<file path="src/rtl/logic_gate_pipe_pkg.sv">
// Shared definitions for the gate library: two-input function op codes and
// the occupancy states of the 2-entry skid buffer.
package logic_gate_pipe_pkg;

   localparam logic [2:0] OP_NAND = 3'b000;
   localparam logic [2:0] OP_NOR  = 3'b001;
   localparam logic [2:0] OP_AND  = 3'b010;
   localparam logic [2:0] OP_OR   = 3'b011;
   localparam logic [2:0] OP_XOR  = 3'b100;
   localparam logic [2:0] OP_XNOR = 3'b101;
   localparam logic [2:0] OP_NOTA = 3'b110;
   localparam logic [2:0] OP_BUF  = 3'b111;

   typedef enum logic [1:0] {
      BUF_EMPTY = 2'd0,
      BUF_ONE   = 2'd1,
      BUF_FULL  = 2'd2
   } buf_state_t;

endpackage

</file>
<file path="src/rtl/logic_gate_pipe_skid_buf.sv">
// Generic 2-entry valid/ready FIFO: head is the output register, tail is the
// skid slot that absorbs one beat while the consumer stalls.
module logic_gate_pipe_skid_buf
   import logic_gate_pipe_pkg::*;
#(
   parameter int            DW      = 8,
   parameter logic [DW-1:0] RST_VAL = '0
) (
   input  logic          clk,
   input  logic          rst,
   input  logic          in_valid,
   input  logic [DW-1:0] in_data,
   output logic          out_valid,
   input  logic          out_ready,
   output logic [DW-1:0] out_data,
   output buf_state_t    state
);

   // Handshake: a beat moves on any edge where its valid and ready are both
   // high; the producer sees ready only while the buffer is not full.
   buf_state_t    state_q, state_d;
   logic [DW-1:0] head_q, tail_q;
   logic          push, pop;

   assign push = in_valid && (state_q != BUF_FULL);
   assign pop  = out_valid && out_ready;

   always_ff @(posedge clk) begin
      if (rst) state_q <= BUF_EMPTY;
      else     state_q <= state_d;
   end

   always_comb begin
      state_d = state_q;
      unique case (state_q)
         BUF_EMPTY: if (push) state_d = BUF_ONE;
         BUF_ONE: begin
            if (push && !pop)      state_d = BUF_FULL;
            else if (pop && !push) state_d = BUF_EMPTY;
         end
         BUF_FULL:  if (pop) state_d = BUF_ONE;
         default:   state_d = BUF_EMPTY;
      endcase
   end

   always_comb begin
      out_valid = (state_q != BUF_EMPTY);
      out_data  = head_q;
      state     = state_q;
   end

   // Head keeps its last value when drained, so the output holds while empty.
   always_ff @(posedge clk) begin
      if (rst) begin
         head_q <= RST_VAL;
         tail_q <= RST_VAL;
      end else if (state_q == BUF_FULL) begin
         if (pop) head_q <= tail_q;
      end else if (push && (state_q == BUF_EMPTY || pop)) begin
         head_q <= in_data;
      end else if (push) begin
         tail_q <= in_data;
      end
   end

endmodule

</file>
<file path="src/rtl/logic_gate_pipe.sv">
// Pipelined bitwise two-input gate: op decode and result flags at acceptance,
// a 2-entry skid buffer on the output, and a saturating delivered-beat count.
module logic_gate_pipe
   import logic_gate_pipe_pkg::*;
#(
   parameter int WIDTH   = 8,
   parameter int COUNT_W = 16
) (
   input  logic               clk,
   input  logic               rst,
   input  logic               in_valid,
   output logic               in_ready,
   input  logic [WIDTH-1:0]   a,
   input  logic [WIDTH-1:0]   b,
   input  logic [2:0]         op,
   output logic               out_valid,
   input  logic               out_ready,
   output logic [WIDTH-1:0]   result,
   output logic               res_zero,
   output logic               res_ones,
   output logic [COUNT_W-1:0] op_count
);

   localparam int                 DW      = WIDTH + 2;
   localparam logic [DW-1:0]      RST_VAL = {1'b0, 1'b1, {WIDTH{1'b0}}};
   localparam logic [COUNT_W-1:0] CNT_MAX = '1;

   logic [WIDTH-1:0] f;
   logic             f_zero, f_ones;
   logic [DW-1:0]    buf_out;
   buf_state_t       buf_state;

   always_comb begin
      f = a;
      case (op)
         OP_NAND: f = ~(a & b);
         OP_NOR:  f = ~(a | b);
         OP_AND:  f = a & b;
         OP_OR:   f = a | b;
         OP_XOR:  f = a ^ b;
         OP_XNOR: f = ~(a ^ b);
         OP_NOTA: f = ~a;
         OP_BUF:  f = a;
         default: f = a;
      endcase
      f_zero = (f == '0);
      f_ones = (f == '1);
   end

   // Ready depends only on registered occupancy and reset, never on out_ready.
   assign in_ready = !rst && (buf_state != BUF_FULL);

   logic_gate_pipe_skid_buf #(
      .DW      (DW),
      .RST_VAL (RST_VAL)
   ) u_skid (
      .clk       (clk),
      .rst       (rst),
      .in_valid  (in_valid && !rst),
      .in_data   ({f_ones, f_zero, f}),
      .out_valid (out_valid),
      .out_ready (out_ready),
      .out_data  (buf_out),
      .state     (buf_state)
   );

   assign {res_ones, res_zero, result} = buf_out;

   always_ff @(posedge clk) begin
      if (rst)
         op_count <= '0;
      else if (out_valid && out_ready && (op_count != CNT_MAX))
         op_count <= op_count + COUNT_W'(1);
   end

endmodule

</file>
<file path="config.mk">
export PLATFORM = ihp-sg13g2
export DESIGN_NAME = logic_gate_pipe
export DESIGN_NICKNAME = d
export VERILOG_FILES = /design/src/rtl/logic_gate_pipe_pkg.sv /design/src/rtl/logic_gate_pipe_skid_buf.sv /design/src/rtl/logic_gate_pipe.sv
export SDC_FILE = /design/constraint.sdc
export NUM_CORES = 1
export LEC_CHECK = 0
export ABC_AREA = 1
export CORE_UTILIZATION = 42
export DETAILED_ROUTE_END_ITERATION = 10
export DONT_BUFFER_PORTS = 1
export SYNTH_ARGS = -nofsm -noshare
export SYNTH_HDL_FRONTEND = slang
export SYNTH_SLANG_ARGS = --single-unit
</file>
<file path="constraint.sdc">
create_clock -name clk -period 3.02 [get_ports clk]
set_input_delay 0.302 -clock clk [delete_from_list [all_inputs] [get_ports clk]]
set_output_delay 0.302 -clock clk [all_outputs]
set_load 0.005 [all_outputs]
</file>
* After elaboration in Yosys (flattened, before gate mapping)
Cells that the tools add are included.
** Cells by class
- Reduce and logical (&&, ||, !) cells :: 20
- Bitwise gates (word level) :: 9
- $add $sub $neg :: 1
- Eq/ne operators :: 15
- Muxes and demuxes :: 9
** Operators by type and width (count)
- $pmux 8 s8 :: 1
- $not 8->8 :: 4
- $mux 10 :: 3
- $add 16x1->16 const B :: 1
- $ne 16x16->1 const B :: 1
- $eq 3x3->1 const B :: 4
- $and 8x8->8 :: 1
- $eq 8x8->1 const B :: 1
- $logic_and 1x1->1 :: 8
- $logic_not 8->1 :: 1
- $mux 2 :: 4
- $or 8x8->8 :: 1
- $xor 8x8->8 :: 1
- $eq 3x2->1 const B :: 2
- $pmux 2 s3 :: 1
- $reduce_and 3->1 :: 2
- $ne 2x1->1 const B :: 2
- $reduce_bool 2->1 :: 2
- $eq 3x1->1 const B :: 1
- $logic_not 1->1 :: 3
- $logic_not 3->1 :: 1
- $ne 3x1->1 const B :: 1
- $eq 2x1->1 const B :: 1
- $eq 2x2->1 const B :: 1
- 5 further kinds :: 6
** Word-level totals
- Flip-flop bits (word level) :: 38
- Output and inout bits :: 28
- Input port bits :: 23
- Logic and storage cells :: 58

* Depth between registers and ports, before layout
Gate-level depths: netlist (run 1).
- Depth after elaboration :: 8
- Mapped depth :: 12
- Depth with buffers taken out :: 11

* Modules after synthesis
Synthesis (run 1) repeated with hierarchy kept, for this count alone.
** Second synthesis, totals
- Cell total of the unflattened synthesis :: 394
- Area total of the unflattened synthesis :: 4878.0 um2
** Modules (own cells, without submodules)
- logic_gate_pipe :: cells each 232, seq. area each 783.8 um2, instances 1, area each 2702.5 um2
- logic_gate_pipe_skid_buf :: cells each 162, seq. area each 1077.8 um2, instances 1, area each 2175.5 um2

* Worst setup path after synthesis (run 1)
No wires, ideal clock.
- Kind :: input -> register
- Start :: input op[2]
- End :: register u_skid.head_q[9] (netlist: u_skid.out_data[9])
- Stages :: 10
- Data arrival time :: 1.333 ns
- Path buffers :: 1
- Required time :: 2.897 ns
- Path slack :: 1.563 ns
- Library setup time :: 0.123 ns
- Cells stage by stage :: buf_2 -> inv_1 -> nor3_1 -> a22oi_1 -> nand2_1 -> nor2_1 -> nor4_1 -> and2_1 -> nand2_1 -> a21oi_1
** On the way
- Cells in the longest elaborated chain, start to end :: 5
- Elaborated cells on any way between the ends :: 12
- Classes of those cells :: eq/ne: 8; mux: 3; reduce/logical: 1
** Ends and longest elaborated chain
- start, declared :: RTL line logic_gate_pipe.sv:15 : input logic [2:0] op,
- $eq 3x3->1 (tied with other cells) :: RTL line logic_gate_pipe.sv:35 : case (op)
- $pmux 8 s8 * :: RTL line logic_gate_pipe.sv:35
- $eq 8x8->1 * :: RTL line logic_gate_pipe.sv:47 : f_ones = (f == '1);
- $mux 10 * :: RTL line logic_gate_pipe_skid_buf.sv:59 : end else if (push && (state_q == BUF_EMPTY || pop)) begin
- $mux 10 * :: RTL line logic_gate_pipe_skid_buf.sv:57 : end else if (state_q == BUF_FULL) begin
- end signal, assigned :: RTL line logic_gate_pipe_skid_buf.sv:58 : if (pop) head_q <= tail_q;
- end signal, assigned :: RTL line logic_gate_pipe_skid_buf.sv:60 : head_q <= in_data;
- end, declared :: RTL line logic_gate_pipe_skid_buf.sv:22 : logic [DW-1:0] head_q, tail_q;
Mark *: on every way between the ends. The rest lies on a longest branch, timed or not. The select of a mux whose other input is x is not followed.
A chain may end at the register's enable or synchronous reset.

* Final worst setup path (run 1)
- Start :: register op_count[1]
- End :: register op_count[5]
** On the way
- Cells in the longest elaborated chain, start to end :: 2
- Elaborated cells on any way between the ends :: 3
- Classes of those cells :: add/sub: 1; eq/ne: 1; reduce/logical: 1
** Ends and longest elaborated chain
- start, declared :: RTL line logic_gate_pipe.sv:21 : output logic [COUNT_W-1:0] op_count
- start signal, assigned :: RTL line logic_gate_pipe.sv:73 : op_count <= op_count + COUNT_W'(1);
- parallel branches: the longest is 2 deep, another holds $add 16x1->16
Parallel ways; which one is timed is not known.

==> reports/metrics.cfg, run 1 <==
[worst_setup_path]
slowest_delay_ns=0.24
arrival_ns=2.05
crit_required_ns=3.12
cpMaxStageDelayCell=dfrbpq_1
critPathTopFamily=simple AND/OR/NAND/NOR gates
critPathLaunchType=flop
rr_endpoint=op_count[5]
r2r_start=op_count[1]
end_kind=flop
rrSetupSlack_ns=1.07
worstRegToRegCells=12
worstPathCellList=nand2_2 > nor3_2 > nand4_1 > nor3_2 > nand3_1 > nor3_2 > nand3_1 > buf_1 > buf_1 > nand2_1 > nand2_1 > a21oi_1
cpMostUsedCell=nor3_2
setup.worst_path.class=flop to flop
crit_fanout=8
crit_buf_inv=2

[timing]
fmax_mhz=513.3
finalHoldViolations=0
slew_viol_final=0
relSlewSlack=0.7856
grt_setup_unrepaired=false
skew_ns=0.003438
tightest_slew_ns=0.5377
finalCriticalPeriod_ns=1.948
drv_fanout=0
fin_crit_sh=0.6452
report.final.setup_viol=0
setup_tns_ns=0

[route]
drtPass1Iterations=4
ant_nets=0
metal2_length_mm=4.610
drt-total-wl_mm=8.568
routedWlPerCell_um=21.05
remaining_drc_errors=0
via_count=2382
wl_metal3_mm=3.775
wl_metal4_um=181
drt-initial-drc-count=145
vias_per_cell=5.853

[clock_network]
cts-root-buf=buf_4
postCtsSetupBuffers=0
cts-resized-gates=0
h-tree-depth=3
cts_tree=built
clock-sinks=38
clk_latency_ns=0.22
ctsHoldBuffers=0
ctsLongestPathBuffers=2
cts-buffers-inserted=9
clk_pin_slew_ns=0.04

[grt]
grt_antenna_before_repair=0
grt_pass1_vias=2383
gr-usage-all-layers=0.06188
grt_pass1_wl_mm=13.80
grt_max_degree=13
grt-ovfl-total=0

[finish]
layout-drive-gt1-share=0.04423
area_growth_pct=8.566
final_design_area_no_fill_mm2=0.004944
fin_util=0.4673
antenna_cells=0
finalNonFillerCells=407
fin_nets=430

[power_and_ir_drop]
seqPwrFrac=0.687
total_leakage_power_nw=364.5
clock_power_share=0.216
pwr_density_cell_mw_per_mm2=207.1
switchingPower_mw=0.1829
p_int_mw=0.8407
irDropWorstVdd_uv=1605
comb_power_share=0.097
switching_share=0.1787

[run_status]
status=completed

[worst_hold_path]
hold_path_class=primary input to flop
holdCritStartpoint=rst
hold_end=op_count[15]
hold_depth=1

[die]
ioPinCount=51
fp.dieW_um=139.1
die-area_mm2=0.01936
core-area_mm2=0.01058
die-height_um=139.1
rows=27
taps=0
start_util=0.4304

[placed_design]
dp_cells=396
place.gp.congestion=0.5070
hpwl_mm=6.934
post_dp_cell_area_mm2=0.004803
portBuffers=0

[synthesis]
syn_area_per_cell_um2=12.72
synth_top_area_cell=dfrbpq_1
yosysWarnings=1
synth.distinct_cells=24
synth.cell_area_mm2=0.004554
ys_seq_area_frac=0.4089
netlist_instances=358
synth_top_area_share=0.4089
synthTopCellsByArea=dfrbpq_1 (41%), a21oi_1 (8.4%), nand2_1 (7.8%), o21ai_1 (7.4%), nor2_1 (6.4%)
synth_seq_cells=38

[flow_run]
maxCapViolations=0

## cell usage after synthesis
cell,number
a21oi_1,42
a21oi_2,1
a22oi_1,26
and2_1,13
buf_1,8
buf_2,2
buf_4,1
buf_8,1
dfrbpq_1,38
inv_1,48
inv_2,1
nand2_1,49
nand2_2,2
nand3_1,15
nand3b_1,1
nand4_1,1
nor2_1,40
nor2b_1,11
nor3_1,9
nor3_2,5
nor4_1,2
o21ai_1,37
tiehi,1
xnor2_1,4
## area by class of cell
class / instances / area, um^2
fill: 658 / 5637
clock buffer: 9 / 130.6
timing repair buffer: 13 / 94.35
inverter: 49 / 268.5
tie: 38 / 275.8
clock inverter: 2 / 10.89
sequential: 38 / 1862
multi-input combinational: 258 / 2302
## layer usage
metal	track usage	part of all wire
Metal2	0.1611	0.54
Metal4	0	0.021
Metal5	0	0
Metal3	0.09467	0.44
## sequential cells by signal (all words and copies together) (netlist names)
name / cells
op_count: 16
u_skid.out_data: 10
u_skid.state: 2
u_skid.tail_q: 10
## how the worst max path moves through the flow
stage,startpoint,end,cells past startpoint
after global placement,op_count[1],op_count[6],12
final,op_count[1],op_count[5],12
after detailed placement,op_count[1],op_count[5],12
after floorplan,op[2],u_skid.out_data[9],10
after global routing,op_count[1],op_count[7],12
after CTS,op_count[1],op_count[5],12
## placed cells by master, fill, tap and decap left out, types with 4 or more instances in the layout
cell and count:
o21ai_1 37, inv_1 50, buf_4 9, and2_1 13
nor2_1 40, nor3_2 5, a21oi_1 42, nand2_1 49
nor3_1 9, xnor2_1 4, nand3_1 15, a22oi_1 26
nor2b_1 11, dfrbpq_1 38, tiehi 38, buf_1 13
## metrics by stage
stage	worst slack, ns	total power [mW]	hold WS (ns)
floorplan	1.563	0.7899	0.2825
global placement	1.227	0.8084	0.3127
detailed placement	1.100	0.8108	0.3206
CTS	1.078	1.034	0.1197
global route	0.8733	1.071	0.1089
finish	1.072	1.024	0.1293
## power groups by stage
| stage | Sequential, mW | Combinational, mW | Clock (mW) |
|---|---|---|---|
| 2_1_floorplan | 0.709 | 0.0810 | 0 |
| 4_1_cts | 0.705 | 0.0982 | 0.231 |
| 3_5_place_dp | 0.713 | 0.0977 | 0 |
| 3_3_place_gp | 0.713 | 0.0958 | 0 |
| 6_report | 0.704 | 0.0991 | 0.221 |
| 5_1_grt | 0.705 | 0.113 | 0.253 |
## logic make-up (layout without fill, tap and decap cells)
group                     count (synthesis)  count (layout)  share of synthesized area
buffers and inverters                    61              73                    0.08408
and+or+nand+nor                         148             148                     0.2702
AOI/OAI and AO/OA                       106             106                     0.2225
xor gates and xnor gates                  4               4                    0.01275
DFF                                      38              38                     0.4089
other                                     1              38                   0.001594
Note: power is estimated with default switching activity, not from simulation.
==> run 2, diff against run 1 <==
Settings changed: ABC_AREA 1 to 0.
Clock period 3.02 ns to 1.8 ns, I/O delays scaled along.
==> reports/metrics.cfg, run 2 <==
[run_status]
status=completed

[placed_design]
hpwl_mm=6.370  ; -8.1%
place.gp.congestion=0.4764  ; -6.0%
portBuffers=0  ; unchanged
post_dp_cell_area_mm2=0.004848  ; +0.94%

[worst_setup_path]
crit_fanout=6  ; -2
critPathLaunchType=flop
end_kind=flop
setup.worst_path.class=flop to flop
rrSetupSlack_ns=0.42  ; -0.66 ns
crit_required_ns=1.90  ; -1.22 ns
arrival_ns=1.48  ; -0.57 ns

[power_and_ir_drop]
p_int_mw=1.434  ; +71%
seqPwrFrac=0.685  ; -0.002
comb_power_share=0.097  ; about the same
switching_share=0.1698  ; -0.008839
clock_power_share=0.218  ; +0.002
total_leakage_power_nw=371.2  ; +1.8%
pwr_density_cell_mw_per_mm2=342.9  ; +66%
power.total_mw=1.728  ; +69%
switchingPower_mw=0.2934  ; +60%
irDropWorstVdd_uv=2864  ; +78%

[timing]
tightest_slew_ns=0.3569  ; -0.1808 ns
skew_ns=0.007117  ; +0.003679 ns
finalCriticalPeriod_ns=1.385  ; -0.5635 ns
slew_viol_final=0  ; unchanged
relSlewSlack=0.8577  ; +0.07211
drv_fanout=0  ; unchanged
setup_tns_ns=0  ; unchanged
grt_setup_unrepaired=false
finalHoldViolations=0  ; unchanged
fmax_mhz=722.1  ; +41%
report.final.setup_viol=0  ; unchanged
fin_crit_sh=0.7694  ; +0.1242

[route]
wl_metal4_um=123  ; -32%
wl_metal3_mm=3.622  ; -4.1%
remaining_drc_errors=0  ; unchanged
routedWlPerCell_um=23.24  ; +10%
ant_nets=0  ; unchanged
metal2_length_mm=4.759  ; +3.2%
drt-initial-drc-count=93  ; -36%
drt-total-wl_mm=8.506  ; -0.72%
vias_per_cell=6.079  ; +3.9%
via_count=2225  ; -6.6%
drtPass1Iterations=4  ; unchanged

[synthesis]
netlist_instances=326  ; -8.9%
ys_seq_area_frac=0.3942  ; -0.01467
yosysWarnings=1  ; unchanged
synth_seq_cells=38  ; unchanged
yosys-top-cells-count=nor2_1 (48), dfrbpq_1 (38), a21oi_1 (30), nand2_1 (30), nand3_1 (21)
synth_top_area_share=0.3942  ; -0.01467
synth.distinct_cells=29  ; +21%
syn_area_per_cell_um2=14.49  ; +14%
synth_top_area_cell=dfrbpq_1
synth-main-ff-cell=dfrbpq_1
synth.cell_area_mm2=0.004723  ; +3.7%
synthTopCellsByArea=dfrbpq_1 (39%), nor2_1 (7.4%), mux2_1 (6.1%), a21oi_1 (5.8%), xnor2_1 (4.9%)
synth_most_common_cell=nor2_1

[worst_hold_path]
hold_path_class=primary input to flop

[grt]
grt_pass1_vias=2303  ; -3.4%
grt-ovfl-total=0  ; unchanged
grt_max_degree=40  ; +27
gr-usage-all-layers=0.06114  ; -0.0007327
grt_antenna_before_repair=0  ; unchanged
grt_pass1_wl_mm=13.96  ; +1.2%

[die]
die-area_mm2=0.01989  ; +2.8%
taps=0  ; unchanged
start_util=0.4382  ; +0.007831
ioPinCount=51  ; unchanged
core-area_mm2=0.01078  ; +1.9%
rows=27  ; unchanged
die-height_um=141.0  ; +1.4%
fp.dieW_um=141.0  ; +1.4%

[finish]
layout-drive-gt1-share=0.03005  ; -0.01417
fin_nets=389  ; -9.5%
layout_common_cells=nor2_1 (48), dfrbpq_1 (38), tiehi (38)
area_growth_pct=6.685
antenna_cells=0  ; unchanged
layout_commonest_cell=nor2_1
largest-register=op_count
largest_reg_flops=16  ; unchanged
final_design_area_no_fill_mm2=0.005039  ; +1.9%

[clock_network]
h-tree-depth=3  ; unchanged
postCtsSetupBuffers=0  ; unchanged
clk_latency_ns=0.23  ; about the same
cts-root-buf=buf_4
cts-resized-gates=0  ; unchanged
clock-sinks=38  ; unchanged
cts_tree=built
clk_pin_slew_ns=0.04  ; about the same
cts-buffers-inserted=9  ; unchanged
ctsLongestPathBuffers=2  ; unchanged

[flow_run]
maxCapViolations=0  ; unchanged

run 2: final timing paths:
path	from	end	cells past startpoint
max	op_count[4]	op_count[5]	6
min	rst	u_skid.out_data[1]	1
max reg2reg	op_count[4]	op_count[5]	6
min reg2reg	u_skid.tail_q[7]	u_skid.tail_q[7]	2
run 2: power by group through the flow:
stage,sequential (mW),combinational [mW],clock (mW)
finish,1.18,0.168,0.376
global route,1.19,0.190,0.426
CTS,1.19,0.162,0.391
detailed placement,1.20,0.159,0
global placement,1.20,0.159,0
floorplan,1.19,0.158,0
run 2: cell families after synthesis:
logic type	share of synthesized area
buffers and inverters	0.04994
xor gates and xnor gates	0.05840
muxes	0.06147
and+or+nand+nor	0.2989
other	0.001537
AOI/OAI and AO/OA	0.1356
DFF	0.3942
run 2: metrics by stage:
step	util	hold slack (ns)	setup slack [ns]	cells
final	0.4675	0.01270	0.4151	366
after global placement	0.4498	0.2429	0.4320	352
after floorplan	-	0.2381	0.5740	363
after CTS	0.4645	0.01323	0.3841	364
after global routing	0.4675	0.003254	0.2648	366
after detailed placement	0.4498	0.2453	0.4030	352
run 2: layer usage:
| layer | share of wire | GRT usage |
|---|---|---|
| Metal5 | 0 | 0 |
| Metal4 | 0.014 | 0 |
| Metal3 | 0.43 | 0.09595 |
| Metal2 | 0.56 | 0.1555 |
run 2: what timing repair did:
action	CTS	global route
endpoints found under the hold margin	1	8
endpoints found under the setup margin	0	0
hold buffers	1	2
run 2: area by class of cell:
type | count | area, um^2
multi-input cells | 261 | 2618
inverters | 9 | 48.99
repair buffers | 9 | 92.53
clock buffers | 9 | 130.6
fillers | 668 | 5739
flip-flops and latches | 38 | 1862
clock inverters | 2 | 10.89
tie cells | 38 | 275.8
run 2: worst max-delay path: stages (launching register included):
cell and delay [ns]:
dfrbpq_1 0.24, and4_1 0.19, nand3_1 0.21, o21ai_1 0.33
nor2_1 0.10, xnor2_1 0.11, nor2_1 0.07
==> run 3, diff against run 2 <==
Clock period 1.8 ns to 1.35 ns, I/O delays scaled along.
==> reports/metrics.cfg, run 3 (synthesis gave the netlist of run 2 again) <==
[run_status]
status=completed

[die]
rows=27  ; unchanged
die-area_mm2=0.01989  ; unchanged
core-area_mm2=0.01078  ; unchanged
fp.dieW_um=141.0  ; unchanged
ioPinCount=51  ; unchanged
taps=0  ; unchanged
start_util=0.4382  ; unchanged
die-height_um=141.0  ; unchanged

[route]
drtPass1Iterations=4  ; unchanged
drt-initial-drc-count=106  ; +14%
remaining_drc_errors=0  ; unchanged
vias_per_cell=5.969  ; -1.8%
via_count=2274  ; +2.2%
routedWlPerCell_um=22.05  ; -5.1%
drt-total-wl_mm=8.402  ; -1.2%
ant_nets=0  ; unchanged

[clock_network]
cts_tree=built
cts-buffers-inserted=9  ; unchanged
ctsLongestPathBuffers=2  ; unchanged
clk_latency_ns=0.23  ; about the same
cts-resized-gates=0  ; unchanged
cts-root-buf=buf_4
h-tree-depth=3  ; unchanged
clk_pin_slew_ns=0.04  ; about the same
clock-sinks=38  ; unchanged

[worst_setup_path]
end_kind=flop
r2r_start=op_count[9]
critPathLaunchType=flop
arrival_ns=1.29  ; -0.19 ns
worstRegToRegCells=7  ; +1
rr_endpoint=op_count[3]
setup.worst_path.class=flop to flop
crit_fanout=6  ; unchanged
rrSetupSlack_ns=0.16  ; -0.25 ns
crit_required_ns=1.45  ; -0.45 ns

[grt]
grt-ovfl-total=0  ; unchanged
grt_pass1_wl_mm=13.85  ; -0.82%
grt_antenna_before_repair=0  ; unchanged
grt_pass1_vias=2231  ; -3.1%
grt_max_degree=34  ; -15%
gr-usage-all-layers=0.05977  ; -0.001376

[timing]
slew_viol_final=0  ; unchanged
fin_crit_sh=0.8789  ; +0.1095
tightest_slew_ns=0.2995  ; -0.05740 ns
finalCriticalPeriod_ns=1.186  ; -0.1984 ns
skew_ns=0.008473  ; +0.001356 ns
report.final.setup_viol=0  ; unchanged
finalHoldViolations=0  ; unchanged
relSlewSlack=0.8806  ; +0.02289
drv_fanout=0  ; unchanged
fmax_mhz=842.8  ; +17%
grt_setup_unrepaired=false
setup_tns_ns=0  ; unchanged

[worst_hold_path]
hold_depth=2  ; +1
holdCritStartpoint=rst
hold_end=u_skid.tail_q[8]
hold_path_class=primary input to flop

[finish]
layout-drive-gt1-share=0.03150  ; +0.001441
fin_nets=404  ; +3.9%
area_growth_pct=9.143
final_design_area_no_fill_mm2=0.005155  ; +2.3%
antenna_cells=0  ; unchanged
layout_common_cells=nor2_1 (48), dfrbpq_1 (38), tiehi (38)
largest_reg_flops=16  ; unchanged
largest-register=op_count
layout_commonest_cell=nor2_1

[placed_design]
portBuffers=0  ; unchanged
place.gp.congestion=0.4757  ; -0.15%
post_dp_cell_area_mm2=0.004906  ; +1.2%
hpwl_mm=6.297  ; -1.2%

[power_and_ir_drop]
pwr_density_cell_mw_per_mm2=448.2  ; +31%
total_leakage_power_nw=365.9  ; -1.4%
irDropWorstVdd_uv=3747  ; +31%

[flow_run]
maxCapViolations=0  ; unchanged

-- run 3: cell count changes in the layout (fill, tap and decap cells not counted) --
cell	delta
buf_1	+14
buf_4	+1
-- run 3: area by class of cell --
cell class / count / area [um^2]
Inverter: 9 / 48.99
Clock buffer: 9 / 130.6
Multi-Input combinational cell: 261 / 2618
Sequential cell: 38 / 1862
Fill cell: 653 / 5623
Tie cell: 38 / 275.8
Clock inverter: 2 / 10.89
Timing Repair Buffer: 24 / 208.7
-- run 3: through the flow --
step	utilization	std cells	power, mW	setup WS (ns)	hold WS, ns
floorplan	-	363	1.800	0.1690	0.1931
global placement	0.4552	360	1.809	0.05310	0.1994
detailed placement	0.4552	360	1.811	0.05120	0.2004
CTS	0.4729	374	2.327	0.1114	0.01811
global route	0.4783	381	2.406	0.05329	0.01308
finish	0.4783	381	2.310	0.1635	0.02414
-- run 3: worst max-delay path by stage --
stage | start | endpoint | slack [ns] | cells past startpoint
3_5_place_dp | op[2] | u_skid.tail_q[8] | 0.05 | 6
3_3_place_gp | op[0] | u_skid.tail_q[8] | 0.05 | 6
5_1_grt | op_count[9] | op_count[7] | 0.05 | 7
6_report | op_count[9] | op_count[3] | 0.16 | 7
4_1_cts | op_count[5] | op_count[11] | 0.11 | 6
2_1_floorplan | op[0] | u_skid.tail_q[8] | 0.17 | 8
-- run 3: metal layers --
| metal | global-route usage | wire length (um) | vias to the layer above |
|---|---|---|---|
| Metal1 | - | - | 1237 |
| Metal2 | 0.1531 | 4669 | 989 |
| Metal3 | 0.09291 | 3589 | 48 |
| Metal4 | 0 | 143 | 0 |
| Metal5 | 0 | 0 | - |
-- run 3: critical path, cell delays in order (launching register included) --
cell and delay [ns]:
dfrbpq_1 0.24, nand4_1 0.17, or3_1 0.20, o21ai_1 0.08, buf_1 0.15, nor2_1 0.07
xnor2_1 0.10, nor2_1 0.05
-- run 3: timing repair --
action / 4_1_cts / 5_1_grt
setup buffers: 0 / 2
endpoints found under the setup margin: 0 / 1
hold buffers: 3 / 0
endpoints found under the hold margin: 34 / 0
-- run 3: report_power, final --
| part | internal, mW | switching [mW] |
|---|---|---|
| Combinational | 0.106 | 0.125 |
| Clock | 0.249 | 0.252 |
| Sequential | 1.56 | 0.0192 |
| Total | 1.91 | 0.396 |
